## src/rtl/shift_sequencer.sv

```systemverilog
`default_nettype none
// ============================================================================
// Module   : shift_sequencer (with serialByteShift)
// Purpose  : Multi-step logical/arithmetic/rotate shifter built from a
//            single-step 8-bit shifter, with valid/ready handshakes.
// Revision : 1.0 - initial release
// ============================================================================

module serialByteShift (
    input  logic [7:0] d_i,
    input  logic       s0_i,
    input  logic       sr_i,
    input  logic       sl_i,
    output logic [7:0] q_o
);
    // s0_i=0 moves bits toward the MSB (fill at bit 0), s0_i=1 toward the LSB.
    assign q_o = s0_i ? {sl_i, d_i[7:1]} : {d_i[6:0], sr_i};
endmodule

module shift_sequencer #(
    parameter int AMT_W = 3
) (
    input  logic             clk,
    input  logic             rst_n,
    input  logic             req_valid,
    output logic             req_ready,
    input  logic [7:0]       req_data,
    input  logic [AMT_W-1:0] req_amt,
    input  logic             req_dir,
    input  logic [1:0]       req_mode,
    output logic             out_valid,
    input  logic             out_ready,
    output logic [7:0]       out_data,
    output logic             out_carry
);
    localparam logic [1:0]       MODE_ARITH = 2'b01;
    localparam logic [1:0]       MODE_ROT   = 2'b10;
    localparam logic [AMT_W-1:0] CNT_ZERO   = '0;
    localparam logic [AMT_W-1:0] CNT_ONE    = AMT_W'(1);

    typedef enum logic [1:0] {
        ST_IDLE  = 2'd0,
        ST_SHIFT = 2'd1,
        ST_DONE  = 2'd2
    } state_t;

    state_t           state_q;
    logic [7:0]       work_q;
    logic             carry_q;
    logic [AMT_W-1:0] cnt_q;
    logic             dir_q;
    logic [1:0]       mode_q;
    logic             out_valid_q;
    logic             req_ready_q;

    logic             out_bit_d;
    logic             fill_d;
    logic             sr_d;
    logic             sl_d;
    logic [7:0]       work_d;

    assign out_bit_d = dir_q ? work_q[0] : work_q[7];

    always_comb begin
        fill_d = 1'b0;
        if (mode_q == MODE_ROT) begin
            fill_d = out_bit_d;
        end else if (mode_q == MODE_ARITH && dir_q) begin
            fill_d = work_q[7];
        end
    end

    // Only the input on the fill side of the current direction is driven.
    assign sr_d = dir_q ? 1'b0 : fill_d;
    assign sl_d = dir_q ? fill_d : 1'b0;

    serialByteShift u_shifter (
        .d_i  (work_q),
        .s0_i (dir_q),
        .sr_i (sr_d),
        .sl_i (sl_d),
        .q_o  (work_d)
    );

    always_ff @(posedge clk) begin
        if (!rst_n) begin
            state_q     <= ST_IDLE;
            work_q      <= 8'h00;
            carry_q     <= 1'b0;
            cnt_q       <= CNT_ZERO;
            dir_q       <= 1'b0;
            mode_q      <= 2'b00;
            out_valid_q <= 1'b0;
            req_ready_q <= 1'b1;
        end else begin
            case (state_q)
                ST_IDLE: begin
                    if (req_valid && req_ready_q) begin
                        work_q      <= req_data;
                        cnt_q       <= req_amt;
                        dir_q       <= req_dir;
                        mode_q      <= req_mode;
                        carry_q     <= 1'b0;
                        req_ready_q <= 1'b0;
                        state_q     <= (req_amt == CNT_ZERO) ? ST_DONE : ST_SHIFT;
                    end
                end
                ST_SHIFT: begin
                    work_q  <= work_d;
                    carry_q <= out_bit_d;
                    cnt_q   <= cnt_q - CNT_ONE;
                    if (cnt_q == CNT_ONE) begin
                        state_q <= ST_DONE;
                    end
                end
                ST_DONE: begin
                    // out_valid is raised one edge after entering DONE and
                    // held with the result until the consumer takes it.
                    if (!out_valid_q) begin
                        out_valid_q <= 1'b1;
                    end else if (out_ready) begin
                        out_valid_q <= 1'b0;
                        req_ready_q <= 1'b1;
                        state_q     <= ST_IDLE;
                    end
                end
                default: begin
                    state_q     <= ST_IDLE;
                    out_valid_q <= 1'b0;
                    req_ready_q <= 1'b1;
                end
            endcase
        end
    end

    assign req_ready = req_ready_q;
    assign out_valid = out_valid_q;
    assign out_data  = work_q;
    assign out_carry = carry_q;
endmodule

`default_nettype wire

```

## config.mk

```make
export PLATFORM = ihp-sg13g2
export DESIGN_NAME = shift_sequencer
export DESIGN_NICKNAME = d
export VERILOG_FILES = /design/src/rtl/shift_sequencer.sv
export SDC_FILE = /design/constraint.sdc
export NUM_CORES = 1
export LEC_CHECK = 0
export BUFFER_PORTS_ARGS = -buffer_cell sg13g2_buf_2
export CAP_MARGIN = 20
export CORE_UTILIZATION = 25
export CTS_BUF_LIST = sg13g2_buf_4 sg13g2_buf_8 sg13g2_buf_16
export CTS_CLUSTER_DIAMETER = 150
export DETAILED_ROUTE_END_ITERATION = 8
export PLACE_DENSITY = 0.52
export SKIP_LAST_GASP = 1
export SYNTH_ARGS = -nofsm -noshare
export SYNTH_HDL_FRONTEND = slang
export SYNTH_SLANG_ARGS = --single-unit
export TNS_END_PERCENT = 20
```

## constraint.sdc

```tcl
create_clock -name clk -period 0.99 [get_ports clk]
set_clock_uncertainty 0.1 [all_clocks]
set_input_delay 0.198 -clock clk [delete_from_list [all_inputs] [get_ports clk]]
set_output_delay 0.198 -clock clk [all_outputs]
set_load 0.1 [all_outputs]
```

==> results.yml, run 1 <==
timing:
  setup_ws_ns: 0.0375
  finalMaxSlewViolations: 0
  grt_setup_unrepaired: "true"
  final-setup-viol-count: 0
  fmaxAchievable_mhz: 1050
  fin_crit_sh: 0.962
  timing.setup.tns_ns: 0
  min_tclk_post_route_ns: 0.953
  timing.max_slew.rel_slack: 0.913
  max_slew.worst_pin.slew_ns: 0.219
  final_hold_viol_count: 0
  max_fanout_violation_count: 0
drt:
  topRoutingLayerUsed: "Metal4"
  first_iter_violations: 46
  drtPass1Iterations: 4
  drt.antenna.violating_nets: 0
  drt-total-wl_um: 4380
  routed_via_density: 5.43
  wl_metal3_um: 1900
  detailroute.wirelength.metal4_um: 68
  wl_metal2_um: 2400
  residual_drc: 0
  via_count_of_the_routed_design: 1081
  detail_route.wl_per_cell_um: 22.0
floorplan:
  core_region_area_um2: 7930
  design.die.area_um2: 16100
  core.rowCount: 23
  tapcell.inserted: 0
  ios: 29
  floorplan.die.height_um: 127
  initial_utilization: 0.266
  dieWidth_um: 127
worst_setup_path:
  critical-path-max-stage-delay_ns: 0.24
  endpoint_kind: "output pin"
  worstPathMaxFanout: 4
  cp_top_family: "buffers and inverters"
  worstReg2RegEnd: "req_ready"
  worstReg2RegStart: "state_q[0]"
  cp_cell_sequence: "buf_2"
  required_time_of_the_critical_path_ns: 0.69
  critical_path_arrival_ns: 0.65
  timing_worst_setup_path_type: "reg2out"
  ff2ff_setup_slack_ns: 0.08
  critical-path-slowest-cell: "sg13g2_buf_2"
  worst_setup_path_start_kind: "flop"
  worstRegToRegCells: 4
  cp.buffers_inverters: 1
global_routing:
  grt_overflow_total: 0
  number_of_global_route_vias_before_repair: 1175
  grt_pass1_wl_um: 7000
  grt_start_max_net_pins: 9
  groute.usage.overall: 0.0403
  antenna_found_initial: 0
power:
  static-leakage-power_nw: 333
  max-vdd-ir-drop_mv: 8.26
  total_chip_power_mw: 2.82
  power.density_nw_per_um2: 1080
place:
  routabilityCongestion: 0.474
  port_buffers: 28
  dp_hpwl_um: 3500
  dp_worst_setup_slack_ns: -0.0103
flow_run:
  drv_cap: 0
finish:
  post_route_cells_drive_above_1_share: 0.271
  fin_nets: 217
  layout-area-overhead-vs-synth_pct: 24.4
  n_fill_cell: 572
  combined_area_of_the_multi_input_logic_cells_um2: 1020
  register_area_um2: 942
  antenna_cells_inserted: 0
cts:
  cts_tree: "built"
  cts_inserted_buffers: 5
  cts_root_buf: "sg13g2_buf_4"
  clock_tree.buffer_depth: 2
  cts.reportedPaths.clkPinSlew_ns: 0.05
  worstSkewPairLatency_ns: 0.19
  htreeDepth: 2
  numClockSinks: 19
logic_synthesis:
  ys_warn_count: 1
  ys_seq_area_frac: 0.442
  synth_area_um2: 2110
  syn_avg_cell_area_um2: 15.2
  synth_top_cell_area_share: 0.442
  synth_commonest_cells: "sg13g2_dfrbpq_1 (19), sg13g2_o21ai_1 (19), sg13g2_nand3_1 (16)"
  post_synth_main_area_contributors: "sg13g2_dfrbpq_1 (44%), sg13g2_o21ai_1 (8.2%), sg13g2_nand3_1 (6.9%), sg13g2_nand2b_1 (4.7%), sg13g2_nand2_1 (4.1%)"
  post_synth_inst_count: 139
  synth_top_flop_cell: "sg13g2_dfrbpq_1"
  synth_cell_types: 29
  netlist.top_cell.by_area: "sg13g2_dfrbpq_1"
  postSynthRegisterBits: 19
outcome:
  run_status: "finished clean"
min_path:
  timing.hold.worst_endpoint: "out_data[0]"
  worst_hold_check_path_type: "in2reg"
  holdPathStages: 3
  hold_path_startpoint: "rst_n"
-- logic make-up (layout without fill, tap and decap cells) --
family,Yosys count,after routing,share of synthesized area
XOR/XNOR,1,1,0.00689
multiplexers,3,3,0.0258
buffers and inverters,12,54,0.0698
flip-flops,19,19,0.442
AND/OR/NAND/NOR,69,69,0.294
AO/OA/AOI/OAI,34,34,0.158
other,1,19,0.00345
-- worst min-delay path, cell delays in order --
cell,delay [ns]
sg13g2_buf_2,0.10
sg13g2_nand3_1,0.05
sg13g2_o21ai_1,0.04
-- sequential cells by signal (all words and copies together), names as in the netlist --
signal,cells
cnt_q,3
dir_q,1
mode_q,2
out_carry,1
out_data,8
out_valid,1
req_ready,1
state_q,2
-- layout make-up --
type,count,area share
Clock buffer,5,0.0277
Clock inverter,2,0.00416
Inverter,3,0.00623
Multi-Input combinational cell,107,0.391
Sequential cell,19,0.359
Tie cell,19,0.0526
Timing Repair Buffer,44,0.159
-- worst max-delay path by stage --
stage / from / to / slack (ns) / depth (start not counted)
floorplan: out_valid / req_ready / -0.05 / 3
global placement: state_q[0] / cnt_q[2] / -0.01 / 4
detailed placement: req_valid / out_data[6] / -0.01 / 6
CTS: out_data[0] / out_data[0] / -0.006 / 1
global route: state_q[0] / out_data[2] / -0.02 / 5
finish: out_data[4] / out_data[4] / 0.04 / 1
-- layout by cell type, fill, tap and decap left out, types with 9 or more instances in the layout --
cell	n
sg13g2_a21oi_1	9
sg13g2_buf_1	9
sg13g2_buf_2	32
sg13g2_dfrbpq_1	13
sg13g2_nand2_1	12
sg13g2_nand2b_1	11
sg13g2_nand3_1	16
sg13g2_o21ai_1	19
sg13g2_tiehi	19
-- routing by layer --
layer / vias up / GRT usage
Metal1: 595 / -
Metal2: 475 / 0.101
Metal3: 11 / 0.0644
Metal4: 0 / 0
Metal5: - / 0
-- what timing repair did --
item / in CTS / in global routing
gates resized for setup: 1 / 5
hold buffers: 0 / 0
setup endpoints to repair: 5 / 20
setup buffers: 0 / 0
-- report_power, final --
group	total, mW	internal (mW)	switching [mW]
logic	1.04	0.365	0.675
clock network	0.376	0.192	0.184
registers	1.41	1.28	0.131
total	2.82	1.83	0.990
-- through the flow --
stage	instances	area, µm²	hold slack (ns)	utilization
6_report	199	2620	0.131	0.330
5_1_grt	199	2620	0.134	0.330
4_1_cts	199	2610	0.129	0.329
3_5_place_dp	192	2520	0.209	0.318
3_3_place_gp	192	2520	0.209	0.318
2_1_floorplan	157	2240	0.201	-
(Power assumes the default switching activity.)
==> inputs of run 2 (changes only) <==
ABC_AREA = 1   (was default)
==> run 2 against run 1 <==
Effect of this change: die area fell by 3.6%; synthesized cell count up 1.4%; critical path depth unchanged; utilization up 1.4 points; clock power grew 5.3%; maximum frequency decreased by 0.46%; non-clock buffer count grew 1; design area grew 1.5%; via count is 0.83% lower; first-iteration DRC count unchanged; largest power group is now combinational logic.
==> results.yml, run 2 <==
outcome:
  run_status: "finished clean"
finish:
  layout-area-overhead-vs-synth_pct: 32.8
  finish.utilization: 0.345
  n_fill_cell: 552
  antenna_cells_inserted: 0
  mostFrequentLayoutCells: "sg13g2_a21oi_1 (28), sg13g2_buf_2 (28), sg13g2_tiehi (19), sg13g2_o21ai_1 (17), sg13g2_nand2_1 (16)"
  final_cell_count_no_fill: 209
  number_of_flip_flops_in_the_largest_register: 8
  post_route_cells_drive_above_1_share: 0.292
  fin_nets: 226
worst_setup_path:
  endpoint_kind: "output pin"
  worst_setup_path_start_kind: "flop"
  critical_path_arrival_ns: 0.66
  worstPathMaxFanout: 4
  ff2ff_setup_slack_ns: 0.05
  critical-path-max-stage-delay_ns: 0.24
  critical-path-slowest-cell: "sg13g2_buf_2"
  timing_worst_setup_path_type: "reg2out"
  cp_cell_sequence: "buf_2"
  required_time_of_the_critical_path_ns: 0.69
  cp_top_family: "buffers and inverters"
  cp.buffers_inverters: 1
drt:
  wl_metal2_um: 2280
  drt-total-wl_um: 4300
  drt.antenna.violating_nets: 0
  drtPass1Iterations: 4
  wl_metal3_um: 1980
  first_iter_violations: 46
  detailroute.wirelength.metal4_um: 31
  residual_drc: 0
  routed_via_density: 5.13
  detail_route.wl_per_cell_um: 20.6
  topRoutingLayerUsed: "Metal4"
  via_count_of_the_routed_design: 1072
logic_synthesis:
  ys_warn_count: 1
  post_synth_inst_count: 141
  synth_cell_types: 23
  synth_area_um2: 2000
  ys_seq_area_frac: 0.465
  postSynthRegisterBits: 19
  netlist.top_cell.by_area: "sg13g2_dfrbpq_1"
  post_synth_main_area_contributors: "sg13g2_dfrbpq_1 (46%), sg13g2_a21oi_1 (14%), sg13g2_o21ai_1 (7.7%), sg13g2_nand2_1 (6.2%), sg13g2_nor2_1 (5.1%)"
  synth_top_flop_cell: "sg13g2_dfrbpq_1"
  syn_avg_cell_area_um2: 14.2
  synth_commonest_cells: "sg13g2_a21oi_1 (30), sg13g2_dfrbpq_1 (19), sg13g2_nand2_1 (17), sg13g2_o21ai_1 (17), sg13g2_nor2_1 (14)"
  synth.most_common_cell: "sg13g2_a21oi_1"
  synth_top_cell_area_share: 0.465
timing:
  final_hold_viol_count: 0
  max_slew.worst_pin.slew_ns: 0.217
  timing.max_slew.rel_slack: 0.914
  fmaxAchievable_mhz: 1050
  min_tclk_post_route_ns: 0.957
  final-setup-viol-count: 0
  fin_crit_sh: 0.967
  max_fanout_violation_count: 0
  finalMaxSlewViolations: 0
  grt_setup_unrepaired: "true"
  setup_ws_ns: 0.0331
flow_run:
  drv_cap: 0
power:
  max-vdd-ir-drop_mv: 9.27
  power.density_nw_per_um2: 1540
  static-leakage-power_nw: 319
cts:
  numClockSinks: 19
  post_cts_hold_buffer_count: 0
  cts_root_buf: "sg13g2_buf_4"
  htreeDepth: 2
  cts_tree: "built"
  cts_inserted_buffers: 5
  cts.reportedPaths.clkPinSlew_ns: 0.05
  clock_tree.buffer_depth: 2
  worstSkewPairLatency_ns: 0.20
floorplan:
  dieWidth_um: 125
  core_region_area_um2: 7720
  floorplan.die.height_um: 125
  design.die.area_um2: 15500
  core.rowCount: 23
  tapcell.inserted: 0
  initial_utilization: 0.259
  ios: 29
place:
  dp_hpwl_um: 3450
  dp_worst_setup_slack_ns: 0.00430
  routabilityCongestion: 0.483
  dp.cells: 199
  port_buffers: 28
min_path:
  worst_hold_check_path_type: "in2reg"
global_routing:
  grt_pass1_wl_um: 6750
  grt_overflow_total: 0
  groute.usage.overall: 0.0403
  grt_start_max_net_pins: 9
  number_of_global_route_vias_before_repair: 1140
  antenna_found_initial: 0
==> run 2: changes by cell type after synthesis, moves of 4 or more <==
cell	change
sg13g2_a21oi_1	+21
sg13g2_and2_1	-4
sg13g2_inv_1	+10
sg13g2_nand2_1	+5
sg13g2_nand2b_1	-9
sg13g2_nand3_1	-11
sg13g2_nor2_1	+8
sg13g2_nor2b_1	-4
==> run 2: cell families after synthesis <==
family,after synthesis,synth area share
simple gates,53,0.231
compound gates,50,0.232
flops,19,0.465
buf+inv,18,0.0688
other cells,1,0.00362
==> run 2: cell type report <==
class | instances | area (µm²) | share of cell area
inverter | 15 | 94.3 | 0.0355
clock inverter | 3 | 16.3 | 0.00614
clock buffer | 5 | 72.6 | 0.0273
timing repair buffer | 45 | 457 | 0.172
multi-input combinational | 103 | 942 | 0.354
tie | 19 | 138 | 0.0518
sequential | 19 | 940 | 0.353
==> run 2: through the flow <==
step           total power [mW]  setup TNS (ns)  area, µm²  hold WS [ns]
2_1_floorplan              3.04          -0.247       2150         0.185
3_3_place_gp               3.60               0       2510         0.209
3_5_place_dp               3.60               0       2510         0.201
4_1_cts                    4.01         -0.0203       2610        0.0948
5_1_grt                    4.36          -0.120       2660        0.0893
6_report                   4.11               0       2660        0.0983
==> run 2: report_power, final <==
group | switching, mW | internal, mW
clock network | 0.200 | 0.195
logic | 1.33 | 0.725
registers | 0.189 | 1.47
total | 1.72 | 2.39
==> run 2: per-layer routing <==
layer,vias up,global-route usage
Metal5,-,0
Metal4,0,0
Metal3,10,0.0677
Metal2,456,0.0971
Metal1,606,-
==> run 2: timing repair <==
action	in CTS	in global routing
setup buffers	0	2
hold endpoints to repair	0	0
resized for setup	1	7
endpoints found under the setup margin	5	17
pin swaps	0	1
==> run 2: final timing paths <==
| kind | start | to | cells past startpoint |
|---|---|---|---|
| worst max-delay path | out_data[5] | out_data[5] | 1 |
| worst min-delay path | req_mode[1] | mode_q[1] | 3 |
| worst max register to register | state_q[1] | cnt_q[2] | 7 |
| worst min register to register | out_carry | out_carry | 2 |
==> inputs of run 3 (changes only) <==
--- a/config.mk
+++ b/config.mk
@@ -14,3 +14,3 @@
 export DETAILED_ROUTE_END_ITERATION = 8
-export PLACE_DENSITY = 0.52
+export PLACE_DENSITY = 0.51
 export SKIP_LAST_GASP = 1
@@ -18,2 +18,3 @@
 export SYNTH_HDL_FRONTEND = slang
+export SYNTH_HIERARCHICAL = 1
 export SYNTH_SLANG_ARGS = --single-unit
==> constraint.sdc (replaced) <==
create_clock -name clk -period 0.99 [get_ports clk]
set_clock_uncertainty 0.1 [all_clocks]
set_input_delay 0.099 -clock clk [delete_from_list [all_inputs] [get_ports clk]]
set_output_delay 0.099 -clock clk [all_outputs]
set_load 0.1 [all_outputs]
==> run 3 against run 2 <==
Effect of this change: hold slack worse by 0.091 ns; synthesized cell count rose by 30%; critical endpoint is now out_data[7]; utilization decreased by 2.5 points; highest routed layer unchanged; non-clock buffer count rose by 10; count of clock-buffer cells in the layout is the same; the flow now finishes with violations (negative setup slack); sequential power shrank 7%; largest power group unchanged; largest cell class unchanged; critical path type is now reg2reg.
==> results.yml, run 3 <==
drt:
  residual_drc: 0
  drt.antenna.violating_nets: 0
  first_iter_violations: 58
  drt-total-wl_um: 4590
  via_count_of_the_routed_design: 1196
  detail_route.wl_per_cell_um: 17.7
  routed_via_density: 4.62
  drtPass1Iterations: 4
finish:
  mostFrequentLayoutCells: "sg13g2_nand2_2 (35), sg13g2_buf_2 (34), sg13g2_nand2_1 (30), sg13g2_nor2_1 (23), sg13g2_inv_1 (20)"
  n_fill_cell: 694
  number_of_flip_flops_in_the_largest_register: 8
  layout_commonest_cell: "sg13g2_nand2_2"
  design_area_um2: 3120
  antenna_cells_inserted: 0
  register_area_um2: 940
  combined_area_of_the_multi_input_logic_cells_um2: 1280
  post_route_cells_drive_above_1_share: 0.409
  fin_nets: 277
  layout-area-overhead-vs-synth_pct: 25.7
power:
  combinationalPowerShare: 0.500
  power.density_nw_per_um2: 1240
  clkPwrFrac: 0.102
  p_sw_mw: 1.61
  swShare: 0.416
  static-leakage-power_nw: 423
  p_seq_frac: 0.398
  max-vdd-ir-drop_mv: 8.05
  power_report.internal_total_mw: 2.26
worst_setup_path:
  endpoint: "out_data[7]"
  critical_path_arrival_ns: 1.03
  critical-path-slowest-cell: "sg13g2_dfrbpq_2"
  worstRegToRegCells: 10
  required_time_of_the_critical_path_ns: 0.97
  timing_worst_setup_path_type: "reg2reg"
  worstReg2RegStart: "out_data[7]"
  crit_path_frequent_cell: "sg13g2_nand2_2"
  cp_cell_sequence: "inv_2, o21ai_1, nand2_2, a21oi_1, nand2_2, nand2_2, inv_1, o21ai_1, nor2_1, nor2_2"
  ff2ff_setup_slack_ns: -0.06
  worstReg2RegEnd: "out_data[7]"
  endpoint_kind: "flop"
  worst_setup_path_start_kind: "flop"
  critical-path-max-stage-delay_ns: 0.19
  worstPathMaxFanout: 2
  startpoint: "out_data[7]"
logic_synthesis:
  synth_cell_types: 20
  post_synth_main_area_contributors: "sg13g2_dfrbpq_1 (37%), sg13g2_nand2_2 (14%), sg13g2_nand2_1 (9.9%), sg13g2_nor2_1 (7.0%), sg13g2_nor2_2 (4.8%)"
  syn_avg_cell_area_um2: 13.5
  synth_commonest_cells: "sg13g2_nand2_1 (34), sg13g2_nand2_2 (31), sg13g2_nor2_1 (24)"
  synth.most_common_cell: "sg13g2_nand2_1"
  synth_top_cell_area_share: 0.374
  synth_area_um2: 2490
  ys_warn_count: 4
  netlist.top_cell.by_area: "sg13g2_dfrbpq_1"
  ys_seq_area_frac: 0.374
  post_synth_inst_count: 184
  postSynthRegisterBits: 19
  synth_top_flop_cell: "sg13g2_dfrbpq_1"
floorplan:
  initial_utilization: 0.255
  core_region_area_um2: 9770
  ios: 29
  dieWidth_um: 135
  core.rowCount: 26
  floorplan.die.height_um: 135
  design.die.area_um2: 18100
  tapcell.inserted: 0
cts:
  cts_inserted_buffers: 5
  cts_root_buf: "sg13g2_buf_4"
  numClockSinks: 19
  cts_tree: "built"
  htreeDepth: 2
  cts.reportedPaths.clkPinSlew_ns: 0.04
  clock_tree.buffer_depth: 2
  worstSkewPairLatency_ns: 0.19
place:
  port_buffers: 28
  dp_hpwl_um: 3680
  placed_area_um2: 2960
  routabilityCongestion: 0.464
global_routing:
  groute.usage.overall: 0.0375
  antenna_found_initial: 0
  grt_start_max_net_pins: 9
  grt_overflow_total: 0
  grt_pass1_wl_um: 7420
  number_of_global_route_vias_before_repair: 1277
timing:
  max_fanout_violation_count: 0
  min_tclk_post_route_ns: 1.05
  max_slew.worst_pin.slew_ns: 0.220
  final-setup-viol-count: 4
  final_hold_viol_count: 0
  timing.setup.tns_ns: -0.107
  timing.max_slew.rel_slack: 0.912
  fmaxAchievable_mhz: 955
  fin_crit_sh: 1.06
  setup_ws_ns: -0.0575
  grt_setup_unrepaired: "true"
  finalMaxSlewViolations: 0
outcome:
  run_status: "finished with violations"
  failing_checks: "negative setup slack"
flow_run:
  drv_cap: 0
min_path:
  worst_hold_check_path_type: "in2reg"
[run 3: cell count changes after synthesis, moves of 7 or more]
cell and change:
sg13g2_nand2_2 +26, sg13g2_nand2_1 +17, sg13g2_o21ai_1 -7, sg13g2_inv_1 +7
sg13g2_nor2_2 +8, sg13g2_nor2_1 +10, sg13g2_a21oi_1 -25
[run 3: timing repair]
item                                    in CTS  in global routing
gates resized for setup                      1                  6
hold buffers                                 2                  0
endpoints found under the setup margin       9                 17
setup buffers                                5                  2
hold endpoints to repair                     2                  0
pin swaps                                    6                  7
[run 3: cell families after synthesis]
family / share of synthesized area
buffers and inverters: 0.115
AND/OR/NAND/NOR: 0.441
AO/OA/AOI/OAI: 0.0664
flip-flops: 0.374
other: 0.00292
[run 3: layout make-up]
class	instances	area share
Clock buffer	5	0.0232
Clock inverter	2	0.00348
Inverter	22	0.0528
Multi-Input combinational cell	137	0.409
Sequential cell	19	0.301
Tie cell	19	0.0441
Timing Repair Buffer	55	0.166
[run 3: worst min-delay path by stage]
stage / start / to / depth (start not counted)
after floorplan: rst_n / out_data[7] / 2
after global placement: req_mode[1] / mode_q[1] / 3
after detailed placement: req_ready / req_ready / 2
after CTS: req_dir / dir_q / 3
after global routing: rst_n / cnt_q[1] / 3
final: req_dir / dir_q / 3
[run 3: critical path, delay by kind of cell, from the launching register on]
kind                   cells  cell delay (ns)
and+or+nand+nor            5             0.27
DFF                        1             0.19
buffers and inverters      2             0.06
AOI/OAI and AO/OA          3             0.30
[run 3: metal layers]
layer	track usage	wire (µm)	vias up
Metal1	-	-	711
Metal2	0.0962	2680	479
Metal3	0.0582	1900	6
Metal4	0	20	0
Metal5	0	0	-
[run 3: power by group through the flow]
stage               combinational (mW)  clock, mW  sequential (mW)
finish                            1.93      0.394             1.54
global route                      2.11      0.447             1.57
CTS                               1.95      0.417             1.54
detailed placement                1.90          0             1.56
global placement                  1.90          0             1.56
floorplan                         1.04          0             2.05
[run 3: per-stage QoR]
stage | hold WS [ns] | util | cells | power, mW | setup slack (ns)
after floorplan | 0.0860 | - | 202 | 3.09 | -0.179
after global placement | 0.193 | 0.303 | 246 | 3.46 | -0.0890
after detailed placement | 0.194 | 0.303 | 246 | 3.46 | -0.0814
after CTS | 0.00103 | 0.319 | 260 | 3.91 | -0.0761
after global routing | 0.0104 | 0.320 | 259 | 4.14 | -0.109
final | 0.00699 | 0.320 | 259 | 3.87 | -0.0575
